==> src/rtl/fixed_point_multiplier.sv <==
// Two-stage pipelined signed fixed-point multiplier: operand registers, then
// round-half-up, arithmetic shift and saturation into the result register.
module fixed_point_multiplier #(
  parameter int unsigned FIXED_POINT_LENGTH   = 16,
  parameter int unsigned FIXED_POINT_POSITION = 10
) (
  input  logic                          clk_in,
  input  logic                          rst_in,
  input  logic [FIXED_POINT_LENGTH-1:0] fixed_point_1_in,
  input  logic [FIXED_POINT_LENGTH-1:0] fixed_point_2_in,
  output logic [FIXED_POINT_LENGTH-1:0] product_out
);

  localparam int unsigned L  = FIXED_POINT_LENGTH;
  localparam int unsigned FP = FIXED_POINT_POSITION;
  localparam int unsigned PW = 2 * L;
  localparam int unsigned RW = PW + 1;

  localparam logic signed [RW-1:0] ROUND_C   = RW'(1) << (FP - 1);
  localparam logic signed [RW-1:0] SAT_MAX_C = {{(RW-L+1){1'b0}}, {(L-1){1'b1}}};
  localparam logic signed [RW-1:0] SAT_MIN_C = {{(RW-L+1){1'b1}}, {(L-1){1'b0}}};

  logic signed [L-1:0]  a_q, b_q;
  logic        [L-1:0]  product_q, product_d;
  logic signed [PW-1:0] p_c;
  logic signed [RW-1:0] r_c;
  logic signed [RW-1:0] s_c;

  // Full product, rounded one bit wider than the product so the bias cannot wrap.
  always_comb begin
    p_c       = $signed(PW'(a_q)) * $signed(PW'(b_q));
    r_c       = $signed(RW'(p_c)) + ROUND_C;
    s_c       = r_c >>> FP;
    product_d = s_c[L-1:0];
    if (s_c > SAT_MAX_C) begin
      product_d = SAT_MAX_C[L-1:0];
    end else if (s_c < SAT_MIN_C) begin
      product_d = SAT_MIN_C[L-1:0];
    end
  end

  always_ff @(posedge clk_in or posedge rst_in) begin
    if (rst_in) begin
      a_q       <= '0;
      b_q       <= '0;
      product_q <= '0;
    end else begin
      a_q       <= $signed(fixed_point_1_in);
      b_q       <= $signed(fixed_point_2_in);
      product_q <= product_d;
    end
  end

  assign product_out = product_q;

endmodule

==> config.mk <==
export PLATFORM = ihp-sg13g2
export DESIGN_NAME = fixed_point_multiplier
export DESIGN_NICKNAME = d
export VERILOG_FILES = /design/src/rtl/fixed_point_multiplier.sv
export SDC_FILE = /design/constraint.sdc
export NUM_CORES = 1
export LEC_CHECK = 0
export ABC_AREA = 0
export ABC_CLOCK_PERIOD_IN_PS = 4700
export BUFFER_PORTS_ARGS = -buffer_cell sg13g2_buf_4
export CORE_ASPECT_RATIO = 1.4
export CORE_MARGIN = 20
export CORE_UTILIZATION = 45
export DETAILED_ROUTE_END_ITERATION = 16
export MAX_ROUTING_LAYER = Metal4
export PLACE_DENSITY = 0.65
export SKIP_LAST_GASP = 1
export SLEW_MARGIN = 5
export SYNTH_ARGS = -nofsm -noshare
export SYNTH_HDL_FRONTEND = slang
export SYNTH_SLANG_ARGS = --single-unit
==> constraint.sdc <==
create_clock -name clk_in -period 4.7 [get_ports clk_in]
set_clock_uncertainty 0.05 [all_clocks]
set_input_delay 0.705 -clock clk_in [delete_from_list [all_inputs] [get_ports clk_in]]
set_output_delay 0.705 -clock clk_in [all_outputs]
set_load 0.01 [all_outputs]
Word level (Yosys, flattened, before mapping)
Index checks and enable logic that the tools add are counted.
{"block": "word_totals", "regBits": 48, "latchBits": 0, "ramBits": 0, "mem_bits_ro": 0, "inputBits": 34, "out_inout_bits": 16, "wordCells": 9, "mem_count": 0}
{"block": "op_classes", "n_addsub": 1, "multipliers": 1, "div_mod_pow": 0, "magnitude_cmp": 2, "n_eq_ne": 0, "shifts": 0, "muxes": 2, "bitwise_logic": 0, "n_reduce_logical": 0}
{"op": "32-bit by 11-bit adder with 33-bit output, second input constant", "count": 1}
{"op": "16-bit by 16-bit multiplier with 32-bit output", "count": 1}
{"op": "16-bit two-way mux", "count": 2}
{"op": "23-bit by 16-bit > comparator with 1-bit output, second input constant", "count": 1}
{"op": "23-bit by 16-bit < comparator with 1-bit output, second input constant", "count": 1}

Depth between registers and ports, before layout
Gate-level depths: netlist of the first run.
{"block": "depth", "depth_word": 5, "ltp_mapped": 37, "mapped_depth_nobuf": 25}

Worst setup path after synthesis of the first run
Ideal clock, no wire load.
{"block": "synth_timing", "path_type": "flip-flop to flip-flop", "start": "reg a_q[7]", "end": "reg product_q[4], in the netlist product_out[4]", "setup_time_ns": 0.120, "arrival_ns": 3.894, "required_ns": 4.530, "path_slack_ns": 0.636, "stages_incl_launch_ff": 33, "n_path_buf": 7, "synth_period_minus_slack_ns": 4.064, "cell_sequence": "dfrbpq_1 -> buf_16 -> nand2_1 -> xor2_1 -> xnor2_1 -> o21ai_1 -> a22oi_1 -> or4_1 -> buf_8 -> nand4_1 -> xor2_1 -> mux2_1 -> nor4_2 -> xnor2_1 -> and3_1 -> buf_2 -> nor3_2 -> o21ai_1 -> o21ai_1 -> buf_4 -> a221oi_1 -> o21ai_1 -> a221oi_1 -> buf_4 -> nor3_2 -> o21ai_1 -> o21ai_1 -> xnor2_1 -> or4_1 -> o21ai_1 -> buf_8 -> buf_16 -> and4_1"}
{"block": "synth_between", "elab_chain_len": 5, "elab_cells_between_ends": 6, "classes_between": "add/sub (1); mul (1); order compare (2); mux (2)"}
{"element": "from (decl)", "line_no": "23", "source": "logic signed [L-1:0] a_q, b_q;"}
{"element": "from (signal assigned)", "line_no": "48", "source": "a_q <= $signed(fixed_point_1_in);"}
{"element": "16-bit by 16-bit multiplier with 32-bit output *", "line_no": "31", "source": "p_c = $signed(PW'(a_q)) * $signed(PW'(b_q));"}
{"element": "32-bit by 11-bit adder with 33-bit output *", "line_no": "32", "source": "r_c = $signed(RW'(p_c)) + ROUND_C;"}
{"element": "23-bit by 16-bit < comparator with 1-bit output", "line_no": "37", "source": "end else if (s_c < SAT_MIN_C) begin"}
{"element": "16-bit two-way mux", "line_no": "37"}
{"element": "16-bit two-way mux *", "line_no": "35", "source": "if (s_c > SAT_MAX_C) begin"}
{"element": "named net product_d[4]", "line_no": "24", "source": "logic [L-1:0] product_q, product_d;"}
{"element": "to (signal assigned)", "line_no": "50", "source": "product_q <= product_d;"}
{"element": "to (decl)", "line_no": "24"}
The timed path passes the listed nets; every way through them passes the cells marked *.

Worst setup path in the final report of the first run
{"block": "layout_timing", "start": "reg a_q[4]", "end": "reg product_q[11], in the netlist product_out[11]"}
Same word-level chain as after synthesis.

==> results by group, run 1 <==
Die
  • Effective utilization at floorplan: 0.458
  • Core area: 64800 um^2
  • Height of the die: 344 um
  • Die area: 88500 um^2
  • I/O pins: 50
  • Row count: between 70 and 80
  • Die width: around 260 um
  • Number of tapcells: 0

STA
  • Worst Tran Pin Value: 0.394 ns
  • Hold Vio Cnt, Final: 0
  • Min Tclk post-route: 4.50 ns
  • Final Cycle Share: 0.957
  • Max-fanout violation count: 0
  • Slew Limit Fails: 0
  • Final hold slack: approximately 0.57 ns
  • RSZ-0062 raised after global routing: true
  • Fmax: 0.222 GHz
  • Max_slew headroom: 0.843
  • Final setup violation count: 0

CTS
  • Clk sinks: 48
  • Worst-Skew Late Latency: 0.17 ns
  • H-tree depth: 3
  • Clock-pin slew on the worst setup and hold paths: around 0.03 ns
  • Clock root cell: buf_16
  • Num CTS Buffers: 9
  • Deepest clock path buffer count: 2
  • TritonCTS clock tree: built

GRT
  • Total Routing Usage GR: 0.127
  • GRT overflow: 0
  • Largest net degree at the start of global routing: 9
  • Global-route wire length before repair: 99000 um
  • Vias in the first global route: 15930
  • Antenna violations before repair: 0

Yosys
  • Cells after Synth: 2575
  • Dominant cell type by area after synthesis: xnor2_1
  • Distinct cells, synth: 41
  • Warnings from Yosys: 1
  • Syn_nets: 2609
  • Synth top area share: 0.169
  • Register bit total from synthesis: 48
  • Register area share after synthesis: 0.0792
  • Post-Syn Area: about 30000 um^2
  • Synth top area cells: xnor2_1 17%, nand2_1 9.9%, dfrbpq_1 7.9%
  • Post-synth top flop: dfrbpq_1
  • Avg Cell Area, Syn: about 12 um^2

Finish
  • Layout cell share with drive strength beyond 1: 0.109
  • Footprint of the multi-input gates: roughly 23000 um^2
  • Antenna Cells: 0
  • FILL cells: 4137
  • Nets: 2920
  • Seq. cell area: 2390 um^2
  • Synth-to-layout area growth: 6.69%

Critical path
  • Critical Path RT: 4.71 ns
  • CP most frequent cell: o21ai_1
  • Crit-path slowest cell: dfrbpq_2
  • WS Path Type: reg -> reg
  • Arrival time at the worst endpoint: 4.51 ns
  • Crit start category: register
  • CP endpoint kind: register
  • CP max stage delay: between 0.2 and 0.25 ns
  • CP max FO: 6

Detailed routing
  • WL Metal3: between 20000 and 25000 um
  • DRC: 0
  • Initial DRC count: around 1400
  • Drt wl/cell: 22.8 um
  • Wire length on Metal4: 6140 um
  • Post-detailed-route count of antenna-violating nets: 0
  • Final WL: 65800 um
  • Wl on Metal2: 36300 um
  • Vias: 18412
  • Via density: 6.38
  • First-pass DRT Iterations: 5

Placed design
  • DPL Wire Length: 54300 um
  • GPL Wtd Cong: 0.610
  • PortBufs: between 40 and 50

Flow run
  • MaxCap Viol Count: 0

Outcome
  • Outcome: finished clean

Worst hold path
  • HP Class: in -> reg
critical path: cells and delay by family, from the launching register on:
family	cells	cell delay, ns
compound gates	9	1.21
xor+xnor	4	0.51
buf+inv	7	0.78
flops	1	0.23
mux	1	0.20
simple gates	11	1.39
cells in the final DEF (no fill, tap or decap), drive strengths merged, types with 11 or more instances in the layout:
master    n
mux2     28
nor2    165
nand4    85
a221oi   29
buf     561
nand3b   11
or3      16
and3     18
and4     28
a21o     83
nand3    67
or2      54
nand2b   55
nor3     47
nor2b    31
a22oi    72
xnor2   345
and2     73
a21oi   153
xor2    154
nand2   417
inv      71
o21ai   256
dfrbpq   48
Yosys cell counts (all sizes together), types with 71 or more instances:
master / count
and2: 73
buf: 252
nand2: 417
a21oi: 153
xnor2: 345
inv: 71
a21o: 83
o21ai: 256
a22oi: 72
nor2: 165
xor2: 154
nand4: 85
per-stage QoR:
stage               setup slack [ns]   util  area, um^2  cells  TNS (ns)
floorplan                      0.636      -       29700   2575         0
global placement               0.107  0.449       29100   2659         0
detailed placement           -0.0657  0.449       29100   2659    -0.482
CTS                         0.000609  0.457       29600   2688         0
global route                  -0.121  0.489       31700   2884     -1.39
finish                         0.203  0.489       31700   2884         0
final cells by class:
class                           instances  share of cell area
Multi-Input combinational cell       2204               0.738
Timing Repair Buffer                  552               0.162
Sequential cell                        48              0.0754
Clock buffer                            9              0.0129
Inverter                               71              0.0123
sequential cells by signal, summed over array words and instances (netlist names):
register	flops
product_out	16
a_q	16
b_q	16
worst paths after layout:
kind / start / end / slack (ns) / cells after the start
setup / recovery: a_q[4] / product_out[11] / 0.20 / 32
hold / removal: fixed_point_2_in[13] / b_q[13] / 0.57 / 1
setup reg to reg: a_q[4] / product_out[11] / 0.20 / 32
hold reg to reg: a_q[15] / product_out[11] / 1.17 / 8
max in group asynchronous: rst_in / product_out[14] / 3.14 / 4
min in group asynchronous: rst_in / b_q[12] / 0.86 / 2
logic make-up after synthesis:
logic type / after synthesis / share of synthesized area
flops: 48 / 0.0792
simple gates: 1084 / 0.318
compound gates: 593 / 0.203
mux: 28 / 0.0172
xor+xnor: 499 / 0.244
buf+inv: 323 / 0.139
per-layer routing:
metal   GRT usage  share of wire  up-vias
Metal5          -              0        -
Metal4    0.00940          0.093        0
Metal2      0.254           0.55     8307
Metal3      0.119           0.36      813
Metal1          -              -     9292
what timing repair did:
item,CTS,global route
setup buffers,20,196
pin swaps,13,214
setup endpoints to repair,12,16
hold buffers,0,0
resized for setup,0,150
gates cloned,0,0
Power of run 1 is not shown: default switching activity piles up to over one toggle a cycle in this logic, so the estimate is an artifact.
==> inputs of run 2 (changes only) <==
--- a/config.mk
+++ b/config.mk
@@ -10,10 +10,10 @@
 export BUFFER_PORTS_ARGS = -buffer_cell sg13g2_buf_4
 export CORE_ASPECT_RATIO = 1.4
 export CORE_MARGIN = 20
-export CORE_UTILIZATION = 45
+export CORE_UTILIZATION = 46
 export DETAILED_ROUTE_END_ITERATION = 16
 export MAX_ROUTING_LAYER = Metal4
-export PLACE_DENSITY = 0.65
+export PLACE_DENSITY = 0.66
 export SKIP_LAST_GASP = 1
 export SLEW_MARGIN = 5
 export SYNTH_ARGS = -nofsm -noshare
==> run 2 against run 1 <==
Against the previous run: sequential cell count unchanged; first-iteration DRC count decreased by 16%; worst hold slack improved by 0.0010 ns; via count decreased by 0.24%; die area decreased by 1.9%; global-route usage increased by 0.075 points; setup slack got worse by 0.11 ns.
==> results by group, run 2 (same netlist as run 1, synthesis figures left out) <==
STA
  • Worst Tran Pin Value: 0.361 ns (-0.0331 ns)
  • Slew Limit Fails: 0 (unchanged)
  • Final hold slack: 0.572 ns (+0.000997 ns)
  • Final Cycle Share: 0.981 (+0.0239)
  • RSZ-0062 raised after global routing: true
  • Max_slew headroom: 0.856 (+0.0132)
  • Max-fanout violation count: 0 (unchanged)
  • Fmax: 0.217 GHz (-2.4%)
  • Post-route setup slack: 0.0904 ns (-0.112 ns)
  • Min Tclk post-route: 4.61 ns (+0.112 ns)
  • Final setup violation count: 0 (unchanged)
  • Hold Vio Cnt, Final: 0 (unchanged)

CTS
  • Clk sinks: 48 (unchanged)
  • Deepest clock path buffer count: 2 (unchanged)
  • Clock root cell: buf_16
  • Worst-Skew Late Latency: 0.17 ns (about the same)
  • Clock-pin slew on the worst setup and hold paths: 0.03 ns (about the same)
  • H-tree depth: 3 (unchanged)
  • Num CTS Buffers: 9 (unchanged)
  • TritonCTS clock tree: built

Finish
  • Most frequent cells in the layout: 385 x nand2_1, 362 x buf_1, 345 x xnor2_1
  • Antenna Cells: 0 (unchanged)
  • Design Area, Final: 32000 um^2 (+1.0%)
  • Layout cell share with drive strength beyond 1: 0.116 (+0.00725)
  • Commonest non-fill, non-tap cell in the layout: nand2_1
  • Nets: 2938 (+0.62%)
  • Synth-to-layout area growth: 7.76%

Detailed routing
  • DRC: 0 (unchanged)
  • Initial DRC count: 1152 (-16%)
  • Wire length on Metal4: 6050 um (-1.4%)
  • Vias: 18368 (-0.24%)
  • First-pass DRT Iterations: 5 (unchanged)
  • Post-detailed-route count of antenna-violating nets: 0 (unchanged)
  • WL Metal3: 23300 um (-0.42%)
  • Via density: 6.33 (-0.86%)
  • Drt wl/cell: 22.9 um (+0.58%)
  • Wl on Metal2: 37200 um (+2.7%)
  • Final WL: 66600 um (+1.2%)

Placed design
  • Dpl cell area: 28900 um^2 (-0.44%)
  • Pre-CTS WS: -0.102 ns (-0.0359 ns)
  • PortBufs: 49 (unchanged)
  • DPL Wire Length: 53900 um (-0.77%)
  • GPL Wtd Cong: 0.606 (-0.59%)

Die
  • I/O pins: 50 (unchanged)
  • Height of the die: 341 um (-0.97%)
  • Row count: 78 (-1.3%)
  • Effective utilization at floorplan: 0.470 (+0.0111)
  • Number of tapcells: 0 (unchanged)
  • Die width: 255 um (-0.92%)
  • Core area: 63300 um^2 (-2.4%)
  • Die area: 86800 um^2 (-1.9%)

Flow run
  • MaxCap Viol Count: 0 (unchanged)

Critical path
  • CP most frequent cell: o21ai_1
  • CP endpoint kind: register
  • WS Path Type: reg -> reg
  • Arrival time at the worst endpoint: 4.61 ns (+0.10 ns)
  • CP max stage delay: 0.23 ns (about the same)
  • Critical Path RT: 4.70 ns (about the same)
  • CP max FO: 8 (+2)
  • Crit start category: register
  • Crit-path slowest cell: dfrbpq_2

Worst hold path
  • HP Class: in -> reg

GRT
  • Global-route wire length before repair: 98000 um (-0.98%)
  • GRT overflow: 0 (unchanged)
  • Vias in the first global route: 15569 (-2.3%)
  • Total Routing Usage GR: 0.128 (+0.000751)
  • Antenna violations before repair: 0 (unchanged)
  • Largest net degree at the start of global routing: 9 (unchanged)

Outcome
  • Outcome: finished clean
[run 2: per-stage QoR]
step                      utilization  cells  setup TNS [ns]
after floorplan                     -   2575               0
after global placement          0.457   2642               0
after detailed placement        0.457   2642          -0.953
after CTS                       0.466   2663               0
after global routing            0.506   2902           -2.08
final                           0.506   2902               0
[run 2: layout make-up]
class                   count  area [um^2]
fillers                  3979        31300
multi-input cells        2204        23400
repair buffers            570         5370
flip-flops and latches     48         2400
clock buffers               9          408
inverters                  71          392
[run 2: worst max-delay path: cells and delay by family (launching register included)]
family | cells | cell delay, ns
AO/OA/AOI/OAI | 10 | 1.35
XOR/XNOR | 7 | 1.04
AND/OR/NAND/NOR | 8 | 0.94
buffers and inverters | 7 | 0.84
flip-flops | 1 | 0.23
[run 2: what timing repair did]
action / 4_1_cts / 5_1_grt
gates resized for setup: 5 / 183
cloned: 0 / 0
hold buffers: 0 / 0
setup endpoints to repair: 14 / 16
pin swaps: 8 / 220
setup buffers: 12 / 241
[run 2: final timing paths]
kind | startpoint | endpoint | slack [ns] | cells after the start
worst max-delay path | b_q[9] | product_out[3] | 0.09 | 32
worst min-delay path | fixed_point_2_in[0] | b_q[0] | 0.57 | 1
worst max register to register | b_q[9] | product_out[3] | 0.09 | 32
worst min register to register | a_q[15] | product_out[11] | 1.09 | 7
max in group asynchronous | rst_in | product_out[14] | 3.05 | 5
min in group asynchronous | rst_in | b_q[1] | 0.75 | 2
[run 2: routing by layer]
metal	up-vias	part of all wire	global-route usage
Metal1	9330	-	-
Metal2	8235	0.56	0.260
Metal3	803	0.35	0.120
Metal4	0	0.091	0.00531
Metal5	-	0	-
Power of run 2 is left out for the same reason.
==> inputs of run 3 (changes only) <==
--- a/config.mk
+++ b/config.mk
@@ -14,6 +14,7 @@
 export DETAILED_ROUTE_END_ITERATION = 16
 export MAX_ROUTING_LAYER = Metal4
 export PLACE_DENSITY = 0.66
+export SETUP_SLACK_MARGIN = 0.1
 export SKIP_LAST_GASP = 1
 export SLEW_MARGIN = 5
 export SYNTH_ARGS = -nofsm -noshare
==> run 3 against run 2 <==
Against the previous run: worst hold slack better by 0.0013 ns; non-clock buffer count down 14; first-iteration DRC count about the same; utilization down 0.060 points; critical path depth down 2; register-to-register slack better by 0.04 ns; die area unchanged; sequential cell count unchanged; cell area down 0.12%; routed wire length about the same; clock-buffer cell count unchanged; via count up 0.21%; largest cell class unchanged; highest routed layer unchanged.
==> results by group, run 3 (same netlist as run 1, synthesis figures left out) <==
STA
  • Hold Vio Cnt, Final: 0 (unchanged)
  • Final Cycle Share: 0.972 (-0.00831)
  • Max_slew headroom: 0.857 (+0.000967)
  • Worst Tran Pin Value: 0.359 ns (-0.00242 ns)
  • Slew Limit Fails: 0 (unchanged)
  • Post-route setup slack: 0.129 ns (+0.0390 ns)
  • Fmax: 0.219 GHz (+0.85%)
  • RSZ-0062 raised after global routing: true
  • Final setup violation count: 0 (unchanged)
  • Min Tclk post-route: 4.57 ns (-0.0390 ns)
  • Final hold slack: 0.573 ns (+0.00128 ns)
  • Max-fanout violation count: 0 (unchanged)
  • Final TNS setup: 0 ns (unchanged)

Critical path
  • WP buf/inv: 5 (-2)
  • Arrival time at the worst endpoint: 4.58 ns (-0.03 ns)
  • Critical Path RT: 4.70 ns (about the same)
  • WS Path Type: reg -> reg
  • Number of cells on the critical path: 30 (-6.3%)
  • CP endpoint kind: register
  • CP max FO: 8 (unchanged)
  • CP max stage delay: 0.25 ns (+0.02 ns)
  • Reg2reg path depth: 30 (-6.3%)
  • CP top delay family: compound AO/OA/AOI/OAI gates
  • Crit start category: register
  • Crit-path slowest cell: dfrbpq_2

Die
  • Die width: 255 um (unchanged)
  • Number of tapcells: 0 (unchanged)
  • I/O pins: 50 (unchanged)
  • Die area: 86800 um^2 (unchanged)
  • Core area: 63300 um^2 (unchanged)
  • Row count: 78 (unchanged)
  • Height of the die: 341 um (unchanged)
  • Effective utilization at floorplan: 0.470 (unchanged)

Finish
  • Most frequent cells in the layout: 385 x nand2_1, 345 x xnor2_1, 342 x buf_1
  • Final core occ: 0.505 (-0.000602)
  • Synth-to-layout area growth: 7.64%
  • FILL cells: 3958 (-0.53%)
  • Commonest non-fill, non-tap cell in the layout: nand2_1
  • Nets: 2924 (-0.48%)
  • Layout cell share with drive strength beyond 1: 0.119 (+0.00299)
  • Antenna Cells: 0 (unchanged)

CTS
  • Deepest clock path buffer count: 2 (unchanged)
  • Hold_buf cts: 0 (unchanged)
  • Clk sinks: 48 (unchanged)
  • Clock root cell: buf_16
  • H-tree depth: 3 (unchanged)
  • Clock-pin slew on the worst setup and hold paths: 0.03 ns (about the same)
  • TritonCTS clock tree: built
  • Worst-Skew Late Latency: 0.17 ns (about the same)
  • Num CTS Buffers: 9 (unchanged)

Detailed routing
  • Wl on Metal2: 37100 um (-0.48%)
  • Drt wl/cell: 23.1 um (+0.55%)
  • Wire length on Metal4: 6150 um (+1.5%)
  • Vias: 18406 (+0.21%)
  • Final WL: 66600 um (about the same)
  • Via density: 6.37 (+0.69%)
  • First-pass DRT Iterations: 4 (-1)
  • Initial DRC count: 1153 (+0.087%)
  • Post-detailed-route count of antenna-violating nets: 0 (unchanged)
  • WL Metal3: 23400 um (+0.57%)
  • DRC: 0 (unchanged)

GRT
  • Antenna violations before repair: 0 (unchanged)
  • GRT overflow: 0 (unchanged)
  • Metal3 Use GR: 0.120 (+0.000822)
  • Routing usage on Metal4: 0.00749 (+0.00218)
  • Largest net degree at the start of global routing: 9 (unchanged)
  • Total Routing Usage GR: 0.129 (+0.00140)
  • Metal2 Use GR: 0.261 (+0.00134)
  • Vias in the first global route: 15724 (+1.0%)
  • GR peak layer: Metal2
  • Global-route wire length before repair: 99000 um (+1.1%)

Flow run
  • MaxCap Viol Count: 0 (unchanged)

Worst hold path
  • HP Class: in -> reg
  • WHS Path Cells: 1 (unchanged)

Placed design
  • PortBufs: 49 (unchanged)
  • GPL Wtd Cong: 0.606 (unchanged)
  • Pre-CTS WS: -0.102 ns (unchanged)
  • DPL Wire Length: 53900 um (unchanged)

Outcome
  • Outcome: finished clean
[run 3: cell types whose count changed in the layout (fill, tap and decap cells not counted), sizes merged]
| cell | before | now |
|---|---|---|
| buf | 579 | 565 |
[run 3: worst paths after layout]
path	start	endpoint	slack, ns
setup / recovery	a_q[4]	product_out[7]	0.13
max in group asynchronous	rst_in	product_out[14]	3.04
hold reg to reg	a_q[15]	product_out[11]	1.00
hold / removal	fixed_point_2_in[0]	b_q[0]	0.57
min in group asynchronous	rst_in	a_q[12]	0.75
setup reg to reg	a_q[4]	product_out[7]	0.13
[run 3: cell type report]
type	count	area, um^2	share of cell area
sequential	48	2400	0.0750
timing repair buffer	556	5320	0.166
clock buffer	9	408	0.0128
multi-input combinational	2204	23500	0.734
inverter	71	392	0.0123
[run 3: what timing repair did]
action,in CTS,in global routing
resized for setup,18,179
endpoints found under the setup margin,15,16
setup buffers,49,188
pin swaps,45,199
[run 3: layer usage]
layer | part of all wire | vias to the layer above
Metal3 | 0.35 | 815
Metal5 | 0 | -
Metal4 | 0.092 | 0
Metal1 | - | 9306
Metal2 | 0.56 | 8285
[run 3: through the flow]
stage / cells / cell area, um^2
6_report: 2888 / 32000
5_1_grt: 2888 / 32000
4_1_cts: 2700 / 29800
3_5_place_dp: 2642 / 28900
3_3_place_gp: 2642 / 28900
2_1_floorplan: 2575 / 29700
[run 3: worst reg2reg max path: cells and delay by family (launching register included)]
family / cells / stage delay, ns
AOI/OAI and AO/OA: 9 / 1.23
xor gates and xnor gates: 6 / 1.12
buffers and inverters: 5 / 0.60
DFF: 1 / 0.25
muxes: 1 / 0.22
and+or+nand+nor: 9 / 0.97
Power of run 3 is left out for the same reason.
